File: config.mk
export PLATFORM = asap7
export DESIGN_NAME = pt2262_frame_ctrl
export DESIGN_NICKNAME = d
export VERILOG_FILES = /design/src/rtl/pt_pkg.sv /design/src/rtl/pt_tick_gen.sv /design/src/rtl/pt2262_frame_ctrl.sv
export SDC_FILE = /design/constraint.sdc
export NUM_CORES = 1
export LEC_CHECK = 0
export BUFFER_PORTS_ARGS = -buffer_cell BUFx2_ASAP7_75t_R
export CAP_MARGIN = 20
export CORE_MARGIN = 2
export CORE_UTILIZATION = 53
export CORNER = TC
export DETAILED_ROUTE_END_ITERATION = 6
export PLACE_DENSITY = 0.74
export SLEW_MARGIN = 20
export SYNTH_ARGS = -nofsm -noshare
export SYNTH_HDL_FRONTEND = slang
export SYNTH_SLANG_ARGS = --single-unit
File: constraint.sdc
# times in ps, capacitances in fF
create_clock -name clk -period 350 [get_ports clk]
set_clock_uncertainty 5 [all_clocks]
set_input_delay 0 -clock clk [delete_from_list [all_inputs] [get_ports clk]]
set_output_delay 0 -clock clk [all_outputs]
set_load 10 [all_outputs]
File: src/rtl/pt_pkg.sv
// Shared types, frame timing constants and slot-level encoding for the PT2262 frame controller.
// Build option PT_FLOAT_EN: 16-bit trit-coded address (00=0, 11=1, 01/10=float); otherwise 8 binary address bits.
package pt_pkg;

  typedef enum logic [1:0] {T0 = 2'd0, T1 = 2'd1, TF = 2'd2} trit_t;
  typedef enum logic [1:0] {IDLE = 2'd0, BIT = 2'd1, SYNC = 2'd2} state_t;

  localparam int ALPHA_PER_BIT = 32;
  localparam int BITS_PER_WORD = 12;
  localparam int SYNC_HIGH     = 4;
  localparam int SYNC_LEN      = 128;

`ifdef PT_FLOAT_EN
  localparam int ADDR_W = 16;
`else
  localparam int ADDR_W = 8;
`endif

  // Each symbol is two 16-alpha halves; a half is either short-high (4H 12L) or long-high (12H 4L).
  function automatic logic pt_level(input trit_t t, input logic [4:0] slot);
    logic short_h;
    logic long_h;
    short_h = (slot[3:0] < 4'd4);
    long_h  = (slot[3:0] < 4'd12);
    case (t)
      T0:      pt_level = short_h;
      T1:      pt_level = long_h;
      default: pt_level = slot[4] ? long_h : short_h;
    endcase
  endfunction

endpackage

File: src/rtl/pt_tick_gen.sv
// Alpha tick generator: one-clk pulse on each rising edge of the clk-synchronous oscillator.
// osc_q resets high so an oscillator that is already high after reset yields no tick.
module pt_tick_gen (
  input  logic clk,
  input  logic rst,
  input  logic osc,
  output logic tick
);

  logic osc_q;
  logic osc_d;

  always_comb osc_d = osc;

  always_ff @(posedge clk) begin
    if (rst) osc_q <= 1'b1;
    else     osc_q <= osc_d;
  end

  assign tick = osc & ~osc_q;

endmodule

File: src/rtl/pt2262_frame_ctrl.sv
// PT2262-style encoder frame controller: 12 symbols (A0..A7, D0..D3) plus a 128-alpha sync per word.
// Build option PT_FLOAT_EN widens addr to 16 bits of trits; default build sends binary address symbols.
module pt2262_frame_ctrl
  import pt_pkg::*;
#(
  parameter int N_WORDS = 4
) (
  input  logic              clk,
  input  logic              rst,
  input  logic              osc,
  input  logic              te_n,
  input  logic [ADDR_W-1:0] addr,
  input  logic [3:0]        data,
  output logic              dout,
  output logic              busy,
  output logic              word_done,
  output state_t            dbg_state
);

  localparam logic [7:0] LAST_SLOT = 8'(ALPHA_PER_BIT - 1);
  localparam logic [3:0] LAST_SYM  = 4'(BITS_PER_WORD - 1);
  localparam logic [7:0] SYNC_END  = 8'(SYNC_LEN);
  localparam logic [7:0] SYNC_HI   = 8'(SYNC_HIGH);
  localparam logic [3:0] MIN_WORDS = 4'(N_WORDS);

  logic tick;

  state_t            state_q, state_d;
  logic [3:0]        bit_idx_q, bit_idx_d;
  logic [7:0]        alpha_cnt_q, alpha_cnt_d;
  logic [3:0]        word_cnt_q, word_cnt_d;
  logic              dout_q, dout_d;
  logic              busy_q, busy_d;
  logic              word_done_q, word_done_d;
  logic [ADDR_W-1:0] addr_q, addr_d;
  logic [3:0]        data_q, data_d;
  logic              start_word;
  logic [3:0]        word_cnt_inc;

  pt_tick_gen u_tick_gen (
    .clk  (clk),
    .rst  (rst),
    .osc  (osc),
    .tick (tick)
  );

  function automatic trit_t addr_trit(input logic [ADDR_W-1:0] a, input logic [2:0] idx);
`ifdef PT_FLOAT_EN
    logic [1:0] pair;
    pair = a[{idx, 1'b0} +: 2];
    case (pair)
      2'b00:   addr_trit = T0;
      2'b11:   addr_trit = T1;
      default: addr_trit = TF;
    endcase
`else
    addr_trit = a[idx] ? T1 : T0;
`endif
  endfunction

  function automatic trit_t sym_trit(input logic [ADDR_W-1:0] a, input logic [3:0] d,
                                     input logic [3:0] idx);
    if (idx < 4'd8) sym_trit = addr_trit(a, idx[2:0]);
    else            sym_trit = d[idx[1:0]] ? T1 : T0;
  endfunction

  // alpha_cnt holds the slot to emit on the next tick; slot 0 is emitted by the tick that starts a word.
  always_comb begin
    state_d      = state_q;
    bit_idx_d    = bit_idx_q;
    alpha_cnt_d  = alpha_cnt_q;
    word_cnt_d   = word_cnt_q;
    dout_d       = dout_q;
    busy_d       = busy_q;
    word_done_d  = 1'b0;
    addr_d       = addr_q;
    data_d       = data_q;
    start_word   = 1'b0;
    word_cnt_inc = (word_cnt_q == 4'hF) ? 4'hF : word_cnt_q + 4'd1;

    if (tick) begin
      case (state_q)
        IDLE: begin
          if (!te_n) begin
            start_word = 1'b1;
            word_cnt_d = 4'd0;
          end
        end
        BIT: begin
          dout_d = pt_level(sym_trit(addr_q, data_q, bit_idx_q), alpha_cnt_q[4:0]);
          if (alpha_cnt_q == LAST_SLOT) begin
            alpha_cnt_d = 8'd0;
            if (bit_idx_q == LAST_SYM) begin
              state_d   = SYNC;
              bit_idx_d = 4'd0;
            end else begin
              bit_idx_d = bit_idx_q + 4'd1;
            end
          end else begin
            alpha_cnt_d = alpha_cnt_q + 8'd1;
          end
        end
        SYNC: begin
          if (alpha_cnt_q == SYNC_END) begin
            word_done_d = 1'b1;
            word_cnt_d  = word_cnt_inc;
            if (word_cnt_inc >= MIN_WORDS && te_n) begin
              state_d     = IDLE;
              busy_d      = 1'b0;
              dout_d      = 1'b0;
              alpha_cnt_d = 8'd0;
            end else begin
              start_word = 1'b1;
            end
          end else begin
            dout_d      = (alpha_cnt_q < SYNC_HI);
            alpha_cnt_d = alpha_cnt_q + 8'd1;
          end
        end
        default: state_d = IDLE;
      endcase
    end

    if (start_word) begin
      state_d     = BIT;
      busy_d      = 1'b1;
      addr_d      = addr;
      data_d      = data;
      bit_idx_d   = 4'd0;
      alpha_cnt_d = 8'd1;
      dout_d      = pt_level(sym_trit(addr, data, 4'd0), 5'd0);
    end
  end

  always_ff @(posedge clk) begin
    if (rst) begin
      state_q     <= IDLE;
      bit_idx_q   <= 4'd0;
      alpha_cnt_q <= 8'd0;
      word_cnt_q  <= 4'd0;
      dout_q      <= 1'b0;
      busy_q      <= 1'b0;
      word_done_q <= 1'b0;
      addr_q      <= '0;
      data_q      <= 4'd0;
    end else begin
      state_q     <= state_d;
      bit_idx_q   <= bit_idx_d;
      alpha_cnt_q <= alpha_cnt_d;
      word_cnt_q  <= word_cnt_d;
      dout_q      <= dout_d;
      busy_q      <= busy_d;
      word_done_q <= word_done_d;
      addr_q      <= addr_d;
      data_q      <= data_d;
    end
  end

  assign dout      = dout_q;
  assign busy      = busy_q;
  assign word_done = word_done_q;
  assign dbg_state = state_q;

endmodule
# Word-level counts from Yosys, hierarchy flattened
# Index checks and enable logic that the tools add are counted.
dict set report word_totals {
  register_bits 34
  latchBits 0
  mem_bits_rw 0
  romBits 0
  in_bits 16
  output_inout_bits 5
  wordCells 109
  n_memories 0
}
dict set report op_classes {
  add_sub_neg 3
  mul 0
  n_div 0
  order_cmp 7
  n_eq_ne 19
  shifts 0
  mux 44
  bitwise_logic 5
  n_reduce_logical 19
}
# operator n
set op_table {}
lappend op_table {{$mux W8} 3}
lappend op_table {{$mux W1} 23}
lappend op_table {{$mux W4} 4}
lappend op_table {{$pmux W8 S2} 1}
lappend op_table {{$ne A3 B3 Y1 const B} 5}
lappend op_table {{$mux W2} 6}
lappend op_table {{$ne A2 B2 Y1 const B} 6}
lappend op_table {{$reduce_and A6 Y1} 2}
lappend op_table {{$reduce_bool A2 Y1} 6}
lappend op_table {{$reduce_and A3 Y1} 3}
lappend op_table {{$add A4 B1 Y4 const B} 2}
lappend op_table {{$add A8 B1 Y8 const B} 1}
lappend op_table {{$eq A4 B4 Y1 const B} 2}
lappend op_table {{$eq A8 B5 Y1 const B} 1}
lappend op_table {{$eq A8 B8 Y1 const B} 1}
lappend op_table {{$lt A4 B4 Y1 const B} 2}
lappend op_table {{$lt A8 B3 Y1 const B} 1}
lappend op_table {{$pmux W4 S2} 1}
lappend op_table {{$reduce_and A4 Y1} 2}
lappend op_table {{$pmux W1 S2} 3}
lappend op_table {{$pmux W2 S3} 1}
lappend op_table {{$eq A2 B1 Y1 const B} 2}
lappend op_table {{$ge A4 B3 Y1 const B} 1}
lappend op_table {{$logic_not A2 Y1} 2}
lappend op_table {{13 further kinds} 16}

# Depth between registers and ports, before layout
# Gate-level depths: netlist of the first run.
dict set report logic_depth {
  ltp_word 11
  depth_mapped 8
  depth_no_buf 6
}

# Hierarchy
# A second synthesis of the first run with hierarchy kept.
dict set report unflattened {
  hier_cells 221
  hier_area_um2 28.212
}
# module n_inst cells_per_inst area_each_um2 seq_area_each_um2
set by_module_without_submodules {}
lappend by_module_without_submodules {pt2262_frame_ctrl 1 218 27.658 9.623}
lappend by_module_without_submodules {pt_tick_gen 1 3 0.554 0.292}

# Worst setup path before layout of the first run
# Ideal clock, no wire load.
dict set report synth_path {
  kind {register -> register}
  start {register state_q[1], in the netlist dbg_state[1]}
  end {register addr_q[0]}
  setup_ps 20.1
  arrival_ps 278.4
  required_ps 324.9
  slack_ps 46.5
  path_stages_with_launch 8
  n_path_buf 1
  period_less_slack_ps 303.5
  path_cell_list {DFFHQNx1 INVx2 AND5x2 AND2x4 AOI21x1 BUFx6f NAND2x1 OA211x2}
}
dict set report synth_between {
  elab_chain_cells 3
  word_cells_on_any_way 4
  classes_between {1 x eq/ne; 2 x mux; 1 x reduce/logical}
}
# element line
set synth_rtl {}
lappend synth_rtl {{start, declared} pt2262_frame_ctrl.sv:28} ;# state_t state_q, state_d;
lappend synth_rtl {{start signal, assigned} pt2262_frame_ctrl.sv:147} ;# state_q <= state_d;
lappend synth_rtl {{$eq A2 B2 Y1 or $logic_not A2 Y1 (tied branches)} pt2262_frame_ctrl.sv:82} ;# case (state_q)
lappend synth_rtl {{$pmux W1 S2 (*)} pt2262_frame_ctrl.sv:82}
lappend synth_rtl {{$mux W1 (*)} pt2262_frame_ctrl.sv:81} ;# if (tick) begin
lappend synth_rtl {{end signal, assigned} pt2262_frame_ctrl.sv:154} ;# addr_q <= addr_d;
lappend synth_rtl {{end, declared} pt2262_frame_ctrl.sv:35} ;# logic [ADDR_W-1:0] addr_q, addr_d;
# Mark *: on every way between the ends. The rest lies on a longest branch, timed or not.
# A chain may end at the register's enable or synchronous reset.

# Final worst setup path of the first run
dict set report layout_path {
  start {register alpha_cnt_q[2]}
  end {register addr_q[4]}
}
dict set report layout_between {
  elab_chain_cells 4
}
# element line
set layout_rtl {}
lappend layout_rtl {{start, declared} pt2262_frame_ctrl.sv:30} ;# logic [7:0] alpha_cnt_q, alpha_cnt_d;
lappend layout_rtl {{start signal, assigned} pt2262_frame_ctrl.sv:149} ;# alpha_cnt_q <= alpha_cnt_d;
lappend layout_rtl {{$eq A8 B8 Y1} pt2262_frame_ctrl.sv:104} ;# if (alpha_cnt_q == SYNC_END) begin
lappend layout_rtl {{$mux W1} pt2262_frame_ctrl.sv:104}
lappend layout_rtl {{$pmux W1 S2} pt2262_frame_ctrl.sv:82}
lappend layout_rtl {{$mux W1} pt2262_frame_ctrl.sv:81}
# Every way passes these cells.

==> results of run 1 <==
registers in the layout, indices dropped and copies added (netlist names), 2 cells and up:
name / flops
addr_q: 8
alpha_cnt_q: 8
bit_idx_q: 4
data_q: 4
word_cnt_q: 4
dbg_state: 2
placed cells by master (no fill, tap or decap), types with 3 or more instances in the layout:
master	instances
NOR2x1	12
OA211x2	19
INVx1	19
XNOR2x2	4
OR3x1	5
OR2x2	7
AND3x1	9
OAI21x1	6
AND4x1	3
AOI21x1	4
AND2x2	8
AO21x1	10
BUFx2	57
DFFHQNx1	34
NAND2x1	22
OA21x2	9
timing repair:
action | CTS | global route
endpoints found under the hold margin | 20 | 1
gates resized for setup | 0 | 0
hold buffers | 30 | 1
setup buffers | 0 | 0
final cells by class:
type,count,area share (%)
clock buffer,8,2.348
sequential,34,30.70
timing repair buffer,53,12.23
inverter,21,2.980
tap,50,4.515
multi-input combinational,141,47.22
stage by stage:
step	hold WS, ps	power [W]	setup slack (ps)	area (um^2)
after global placement	25.11	0.0001416	53.24	29.28
after floorplan	5.673	0.0001380	46.54	27.12
after detailed placement	26.40	0.0001419	53.21	29.28
final	3.135	0.0002158	48.63	32.29
after CTS	2.301	0.0002156	48.84	32.22
after global routing	0.4044	0.0002207	40.37	32.29
report_power, final:
part	internal (W)	leakage (nW)	switching, W
clock network	0.0000344	0.853	0.0000389
logic	0.0000128	21.8	0.0000108
registers	0.000117	7.48	0.00000187
path summary, 6_finish.rpt:
kind,to,depth (start not counted),slack (ps),from
hold / removal,u_tick_gen.osc_q$_SDFF_PP1_,4,3,rst
setup reg to reg,addr_q[4]$_SDFFE_PP0P_,7,49,alpha_cnt_q[2]$_SDFFE_PP0P_
hold reg to reg,word_cnt_q[2]$_SDFFE_PP0P_,1,61,word_cnt_q[2]$_SDFFE_PP0P_
setup / recovery,addr_q[4]$_SDFFE_PP0P_,7,49,alpha_cnt_q[2]$_SDFFE_PP0P_
worst reg2reg max path, stage delays in order (launching register included):
cell and delay (ps):
DFFHQNx1 78, AND2x4 27, AND5x2 47, AND2x4 27, AOI21x1 24, BUFx6f 34
NAND2x1 20, OA211x2 28
logic make-up (layout without fill, tap and decap cells):
kind of cell | after synthesis | in the layout | share of synthesized area, %
XOR/XNOR | 5 | 5 | 2.957
buffers and inverters | 30 | 82 | 7.204
flip-flops | 34 | 34 | 36.56
AO/OA/AOI/OAI | 56 | 56 | 24.41
AND/OR/NAND/NOR | 80 | 80 | 28.87
per-layer routing:
metal  vias to the layer above  routed length [um]  GRT usage, %
M7                           -                   0             0
M6                           0                   0             0
M5                           0                  15         1.500
M4                          16                  51         2.626
M3                          97                 264         11.15
M2                        1017                 176         9.574
M1                         814                   -             -
==> flow_summary.ini, run 1 <==
[run_status]
status = finished, final reports clean

[final_layout]
nFillCells = 251
post-route-util_pct = 67.63
stdcell_count = 307
regArea_um2 = 9.914
layout.nets = 272
antenna_cells = 0
drive_gt1_share_pct = 46.69
area_growth_pct = 19.09
multi_input_area_um2 = 15.25

[die]
dieArea_um2 = 124.4
core-area_um2 = 47.75
die_w_um = 11.15
core.rowCount = 25
start_util_pct = 56.79
die_y_um = 11.15
ios = 21

[critical_path]
worst_ep_required_time_ps = 385
cpMaxStageDelayCell = DFFHQNx1
worstPathMaxFanout = 21
cp_top_family = simple AND/OR/NAND/NOR gates
crit_chain = AND2x4 -> AND5x2 -> AND2x4 -> AOI21x1 -> BUFx6f -> NAND2x1 -> OA211x2
crit_arrival_ps = 336
cp-start-kind = register
path_class = reg -> reg
crit_path_max_incr_delay_ps = 78
crit_top_cell = AND2x4
cp-end-kind = register
crit_buf_inv = 1

[timing]
max_slew_margin_pct = 67.46
max_freq_mhz = 3318
layout_worst_path_cycle_share_pct = 86.11
finalHoldViolations = 0
tightest_slew_ps = 104.1
fin_tns_setup_ps = 0
slew_violations = 0
fin_crit_ps = 301.4
grt_setup_unrepaired = no
setup_violations = 0

[cts]
clkSlewWorstSetupHoldPaths_ps = 35
insertion_delay_ps = 53
cts_htree_levels = 2
cts_sinks = 34
cts-root-buf = BUFx2
clockBufferDepth = 2
cts_tree = built
cts_buffers = 5

[grt]
grt_first_pass_wirelength_um = 847
overflow = 0
track_usage_pct = 5.153
grt_pass1_vias = 1913
grt_max_degree = 22

[logic_synthesis]
mappedNetlistArea_um2 = 27.12
synth-async-reset-ratio_pct = 0
seq_area_frac_synth_pct = 36.56
yosys_warnings = 1
ys_types = 39
syn_nets = 221
syn-instance-count = 205
synth.most_common_cell = DFFHQNx1
yosys-top-cells-area = DFFHQNx1 (37%), OA211x2 (8.2%), NAND2x1 (7.1%), NOR2x1 (3.9%), OA21x2 (3.4%)
synth_ff_type = DFFHQNx1
synth_area_per_cell_um2 = 0.1323
synth_top_area_share_pct = 36.56
synth_seq_cells = 34
post-synth-top-area-cell = DFFHQNx1
yosys-top-cells-count = DFFHQNx1 (34), NAND2x1 (22), INVx1 (19), OA211x2 (19), NOR2x1 (12)

[route]
num_vias = 1944
dr.pass1.iters = 3
drc_errors = 0
wirelength_um = 507
vias_per_cell = 6.332
routedWlPerCell_um = 1.651
ant_nets = 0
drt_iter0_markers = 65

[placement]
dp_hpwl_um = 381.1
portBuffers = 20
gp_congestion = 0.5390
dp_cells = 268

[power]
p_leak_nw = 30.10
vdd_drop_max_uv = 1458
p_per_area_nw_per_um2 = 6681

[job]
maxCapViolCount = 0

[hold_path]
hold_path_class = in -> reg
(Power assumes the default switching activity.)
==> inputs of run 2 (changes only) <==
--- a/config.mk
+++ b/config.mk
@@ -7,6 +7,7 @@
 export LEC_CHECK = 0
 export BUFFER_PORTS_ARGS = -buffer_cell BUFx2_ASAP7_75t_R
 export CAP_MARGIN = 20
+export CORE_ASPECT_RATIO = 1.5
 export CORE_MARGIN = 2
 export CORE_UTILIZATION = 53
 export CORNER = TC
==> flow_summary.ini, run 2 (synthesis results as in run 1) <==
[run_status]
status = finished, final reports clean

[critical_path]
path_class = reg -> reg
crit_chain = INVx3 -> OA211x2 -> OA211x2 -> OR5x1 -> AO221x1 -> OA211x2
r2r_end = dout$_SDFFE_PP0P_
cpMaxStageDelayCell = DFFHQNx1
crit_start = bit_idx_q[1]$_SDFFE_PP0P_
rrSetupSlack_ps = 45
r2r_cells = 6
crit_top_cell = OA211x2
crit_path_max_incr_delay_ps = 92
endpoint = dout$_SDFFE_PP0P_
crit_arrival_ps = 347
cp-start-kind = register
worstPathMaxFanout = 9
worst_ep_required_time_ps = 392
cp-end-kind = register
rr_startpoint = bit_idx_q[1]$_SDFFE_PP0P_

[placement]
dp_cells = 280
gp_congestion = 0.5069
dpl_cell_area_um2 = 29.63
portBuffers = 20
dp_hpwl_um = 396.6

[timing]
max_freq_mhz = 3276
setup_violations = 0
layout_worst_path_cycle_share_pct = 87.21
fin_crit_ps = 305.2
finalHoldViolations = 0
max_slew_margin_pct = 67.86
slew_violations = 0
grt_setup_unrepaired = no
fin_tns_setup_ps = 0
tightest_slew_ps = 102.8

[cts]
cts-root-buf = BUFx2
cts_htree_levels = 2
insertion_delay_ps = 52
cts_sinks = 34
clkSlewWorstSetupHoldPaths_ps = 34
clockBufferDepth = 2
cts_buffers = 5
cts_tree = built
cts_repair_resize_count = 0

[final_layout]
final_common_cell = BUFx2
final_cell_mix = BUFx2 (58), DFFHQNx1 (34), NAND2x1 (22)
area_growth_pct = 20.64
multi_input_area_um2 = 15.25
final_cell_area_um2 = 32.72
regArea_um2 = 9.914
layout.nets = 273
drive_gt1_share_pct = 46.90
antenna_cells = 0
nFillCells = 251
reg_top3 = addr_q: 8 flops, alpha_cnt_q: 8 flops
stdcell_count = 320

[power]
p_per_area_nw_per_um2 = 6614
vdd_drop_max_uv = 3584
p_leak_nw = 30.17

[route]
vias_per_cell = 6.238
ant_nets = 0
routedWlPerCell_um = 1.672
num_vias = 1996
wirelength_um = 535
dr.pass1.iters = 4
drt_iter0_markers = 28
drc_errors = 0

[die]
die_y_um = 12.76
dieArea_um2 = 125.6
core.rowCount = 31
start_util_pct = 56.08
core-area_um2 = 48.36
die_w_um = 9.840
ios = 21

[grt]
grt_pass1_vias = 1994
track_usage_pct = 5.333
grt_max_degree = 22
overflow = 0
grt_first_pass_wirelength_um = 896

[hold_path]
hold_path_class = in -> reg
hp-start = addr[2]

[job]
maxCapViolCount = 0
-- run 2: cell count changes in the layout (fill, tap and decap cells not counted), sizes merged --
| cell | delta |
|---|---|
| BUF | +1 |
-- run 2: where the power goes --
group	switching, W	internal [W]
combinational	0.0000110	0.0000129
clock	0.0000392	0.0000344
sequential	0.00000190	0.000117
-- run 2: worst min-delay path by stage --
stage	end	cells past startpoint
2_1_floorplan	u_tick_gen.osc_q$_SDFF_PP1_	1
3_3_place_gp	u_tick_gen.osc_q$_SDFF_PP1_	2
3_5_place_dp	u_tick_gen.osc_q$_SDFF_PP1_	2
4_1_cts	addr_q[7]$_SDFFE_PP0P_	4
5_1_grt	addr_q[2]$_SDFFE_PP0P_	4
6_report	addr_q[2]$_SDFFE_PP0P_	4
-- run 2: repair_timing --
item / in CTS / in global routing
hold buffers: 31 / 1
setup buffers: 0 / 0
endpoints found under the hold margin: 20 / 1
-- run 2: final cells by class --
type                       count  share of cell area (%)
multi-input combinational    141                   46.61
sequential                    34                   30.30
timing repair buffer          54                   12.30
tap                           62                   5.526
inverter                      21                   2.941
clock buffer                   8                   2.317
-- run 2: critical path: cells and delay by family (launching register included) --
kind / cells / cell delay [ps]
flip-flops: 1 / 92
AND/OR/NAND/NOR: 1 / 41
buffers and inverters: 1 / 22
AO/OA/AOI/OAI: 4 / 138
-- run 2: per-stage QoR --
step                utilization, %  hold WS [ps]  total power [W]  worst slack (ps)
floorplan                        -         5.673        0.0001380             46.54
global placement             61.26         25.07        0.0001417             52.87
detailed placement           61.26         25.26        0.0001419             51.68
CTS                          67.50         1.707        0.0002164             43.82
global route                 67.65        0.1790        0.0002212             37.89
finish                       67.65         3.422        0.0002164             44.78
-- run 2: per-layer routing --
layer	global-route usage (%)	wire, um
M4	2.001	31
M2	9.725	183
M6	0	0
M5	1.506	15
M3	12.35	305
M7	0	0
==> inputs of run 3 (changes only) <==
--- a/config.mk
+++ b/config.mk
@@ -5,6 +5,7 @@
 export SDC_FILE = /design/constraint.sdc
 export NUM_CORES = 1
 export LEC_CHECK = 0
+export ABC_AREA = 1
 export BUFFER_PORTS_ARGS = -buffer_cell BUFx2_ASAP7_75t_R
 export CAP_MARGIN = 20
 export CORE_ASPECT_RATIO = 1.5
==> flow_summary.ini, run 3 <==
[run_status]
status = finished, final reports clean

[die]
start_util_pct = 55.32
core-area_um2 = 57.50
core.rowCount = 34
die_w_um = 10.33
ios = 21
dieArea_um2 = 139.3
die_y_um = 13.49

[critical_path]
cp-end-kind = register
rrSetupSlack_ps = 29
worst_ep_required_time_ps = 386
path_class = reg -> reg
crit_start = alpha_cnt_q[3]$_SDFFE_PP0P_
cp_top_family = simple AND/OR/NAND/NOR gates
crit_arrival_ps = 357
crit_chain = NAND2x1 -> NOR2x1 -> NAND3x1 -> NOR2x1 -> OAI21x1 -> BUFx6f -> OAI21x1 -> BUFx2 -> NOR2x1
rr_startpoint = alpha_cnt_q[3]$_SDFFE_PP0P_
r2r_end = data_q[1]$_SDFFE_PP0P_
cpMaxStageDelayCell = DFFHQNx1
crit_path_max_incr_delay_ps = 72
worst-path-stages = 9
worstPathMaxFanout = 22
crit_top_cell = NOR2x1
cp-start-kind = register
endpoint = data_q[1]$_SDFFE_PP0P_
r2r_cells = 9
crit_buf_inv = 2

[grt]
track_usage_pct = 5.104
grt_max_degree = 23
grt_first_pass_wirelength_um = 954
overflow = 0
grt_pass1_vias = 2204

[logic_synthesis]
synth_seq_cells = 34
yosys-top-cells-area = DFFHQNx1 (31%), NOR2x1 (11%), OAI21x1 (11%), AOI21x1 (8.4%), NAND2x1 (7.4%)
syn-instance-count = 258
synth.most_common_cell = NOR2x1
synth_area_per_cell_um2 = 0.1233
synth_top_area_share_pct = 31.16
synth_ff_type = DFFHQNx1
syn_nets = 274
post-synth-top-area-cell = DFFHQNx1
mappedNetlistArea_um2 = 31.81
yosys_warnings = 1
ys_types = 33
synth-async-reset-ratio_pct = 0
seq_area_frac_synth_pct = 31.16
yosys-top-cells-count = NOR2x1 (41), DFFHQNx1 (34), OAI21x1 (29)

[placement]
gp_congestion = 0.5409
portBuffers = 20
dp_cells = 340
dp_hpwl_um = 386.4

[timing]
layout_worst_path_cycle_share_pct = 91.64
finalHoldViolations = 0
grt_setup_unrepaired = no
fin_tns_setup_ps = 0
max_freq_mhz = 3118
slew_violations = 0
fin_crit_ps = 320.7
tightest_slew_ps = 128.4
max_slew_margin_pct = 59.86
setup_violations = 0
worst_hold_slack_ps = 4.680

[power]
power_frac_comb_pct = 14.7
totalPowerFinal_w = 0.0002263
clkPwrFrac_pct = 32.5
power.internal_w = 0.0001680
seqPwrFrac_pct = 52.8
vdd_drop_max_uv = 1620
p_leak_nw = 34.29
p_sw_share_pct = 25.74
p_per_area_nw_per_um2 = 5861
power.switching_w = 0.00005824

[hold_path]
hold_path_class = in -> reg

[final_layout]
stdcell_count = 391
area_growth_pct = 21.35
layout.nets = 338
post-route-util_pct = 67.14
drive_gt1_share_pct = 36.53
antenna_cells = 0
reg_top3 = addr_q: 8 flops, alpha_cnt_q: 8 flops
final_cell_mix = BUFx2 (69), NOR2x1 (41), DFFHQNx1 (34)
final_common_cell = BUFx2

[cts]
clkSlewWorstSetupHoldPaths_ps = 33
cts_htree_levels = 2
insertion_delay_ps = 52
cts_setup_buffers = 0
hold_buffers = 43
clockBufferDepth = 2
cts_buffers = 5
cts_sinks = 34
cts_repair_resize_count = 0
cts_tree = built
cts-root-buf = BUFx2

[route]
vias_per_cell = 5.560
drt_iter0_markers = 26
ant_nets = 0
num_vias = 2174
dr.pass1.iters = 2
wirelength_um = 536
routedWlPerCell_um = 1.371
drc_errors = 0

[job]
maxCapViolCount = 0
[run 3: cell count changes after synthesis, sizes merged, moves of 4 or more]
cell and change:
NOR2 +33, OAI21 +23, AOI21 +19, OA211 -18, INV +12, NAND2 +8
AND3 -7, AND4 -5, OR2 -5, XOR2 +5, XNOR2 -4
[run 3: area by class of cell]
type	count	area, um^2
Multi-Input combinational cell	182	19.35
Fill cell	297	18.90
Sequential cell	34	9.914
Timing Repair Buffer	66	4.913
Tap cell	68	1.983
Inverter	33	1.691
Clock buffer	8	0.7582
[run 3: through the flow]
step                setup slack, ps  cell area (um^2)
detailed placement            44.50             34.72
global route                  14.93             38.61
floorplan                     50.02             31.81
global placement              42.42             34.72
finish                        29.27             38.61
CTS                           33.78             38.61
[run 3: worst min path at each step]
stage               slack (ps)                     end     from  cells after the start
finish                       5    word_done$_SDFF_PP0_      rst                      5
global route                 5    word_done$_SDFF_PP0_      rst                      5
CTS                          3    word_done$_SDFF_PP0_      rst                      5
detailed placement          22  addr_q[7]$_SDFFE_PP0P_  addr[7]                      3
global placement            21  data_q[1]$_SDFFE_PP0P_  data[1]                      3
floorplan                    2  addr_q[0]$_SDFFE_PP0P_  addr[0]                      2
[run 3: tightest hold or removal path: stages]
cell and delay (ps):
BUFx2 13, BUFx2 16, BUFx2 18, INVx1 9, AND5x1 22
[run 3: cells by family (layout without fill, tap and decap cells)]
group	after synthesis	count (layout)	share of synthesized area (%)
AOI/OAI and AO/OA	70	70	25.16
buffers and inverters	42	107	8.020
and+or+nand+nor	106	106	32.63
DFF	34	34	31.16
xor gates and xnor gates	6	6	3.025
[run 3: routing by layer]
metal | track usage [%] | vias to the layer above | wire length, um
M1 | - | 951 | -
M2 | 9.811 | 1155 | 198
M3 | 11.21 | 54 | 286
M4 | 1.956 | 14 | 34
M5 | 1.632 | 0 | 16
M6 | 0 | 0 | 0
M7 | 0 | - | 0
[run 3: power by group through the flow]
stage / registers [W] / logic (W) / clock network [W]
final: 0.000120 / 0.0000332 / 0.0000735
after global routing: 0.000120 / 0.0000349 / 0.0000777
after CTS: 0.000120 / 0.0000329 / 0.0000738
after detailed placement: 0.000125 / 0.0000248 / 0
after global placement: 0.000125 / 0.0000248 / 0
after floorplan: 0.000124 / 0.0000206 / 0
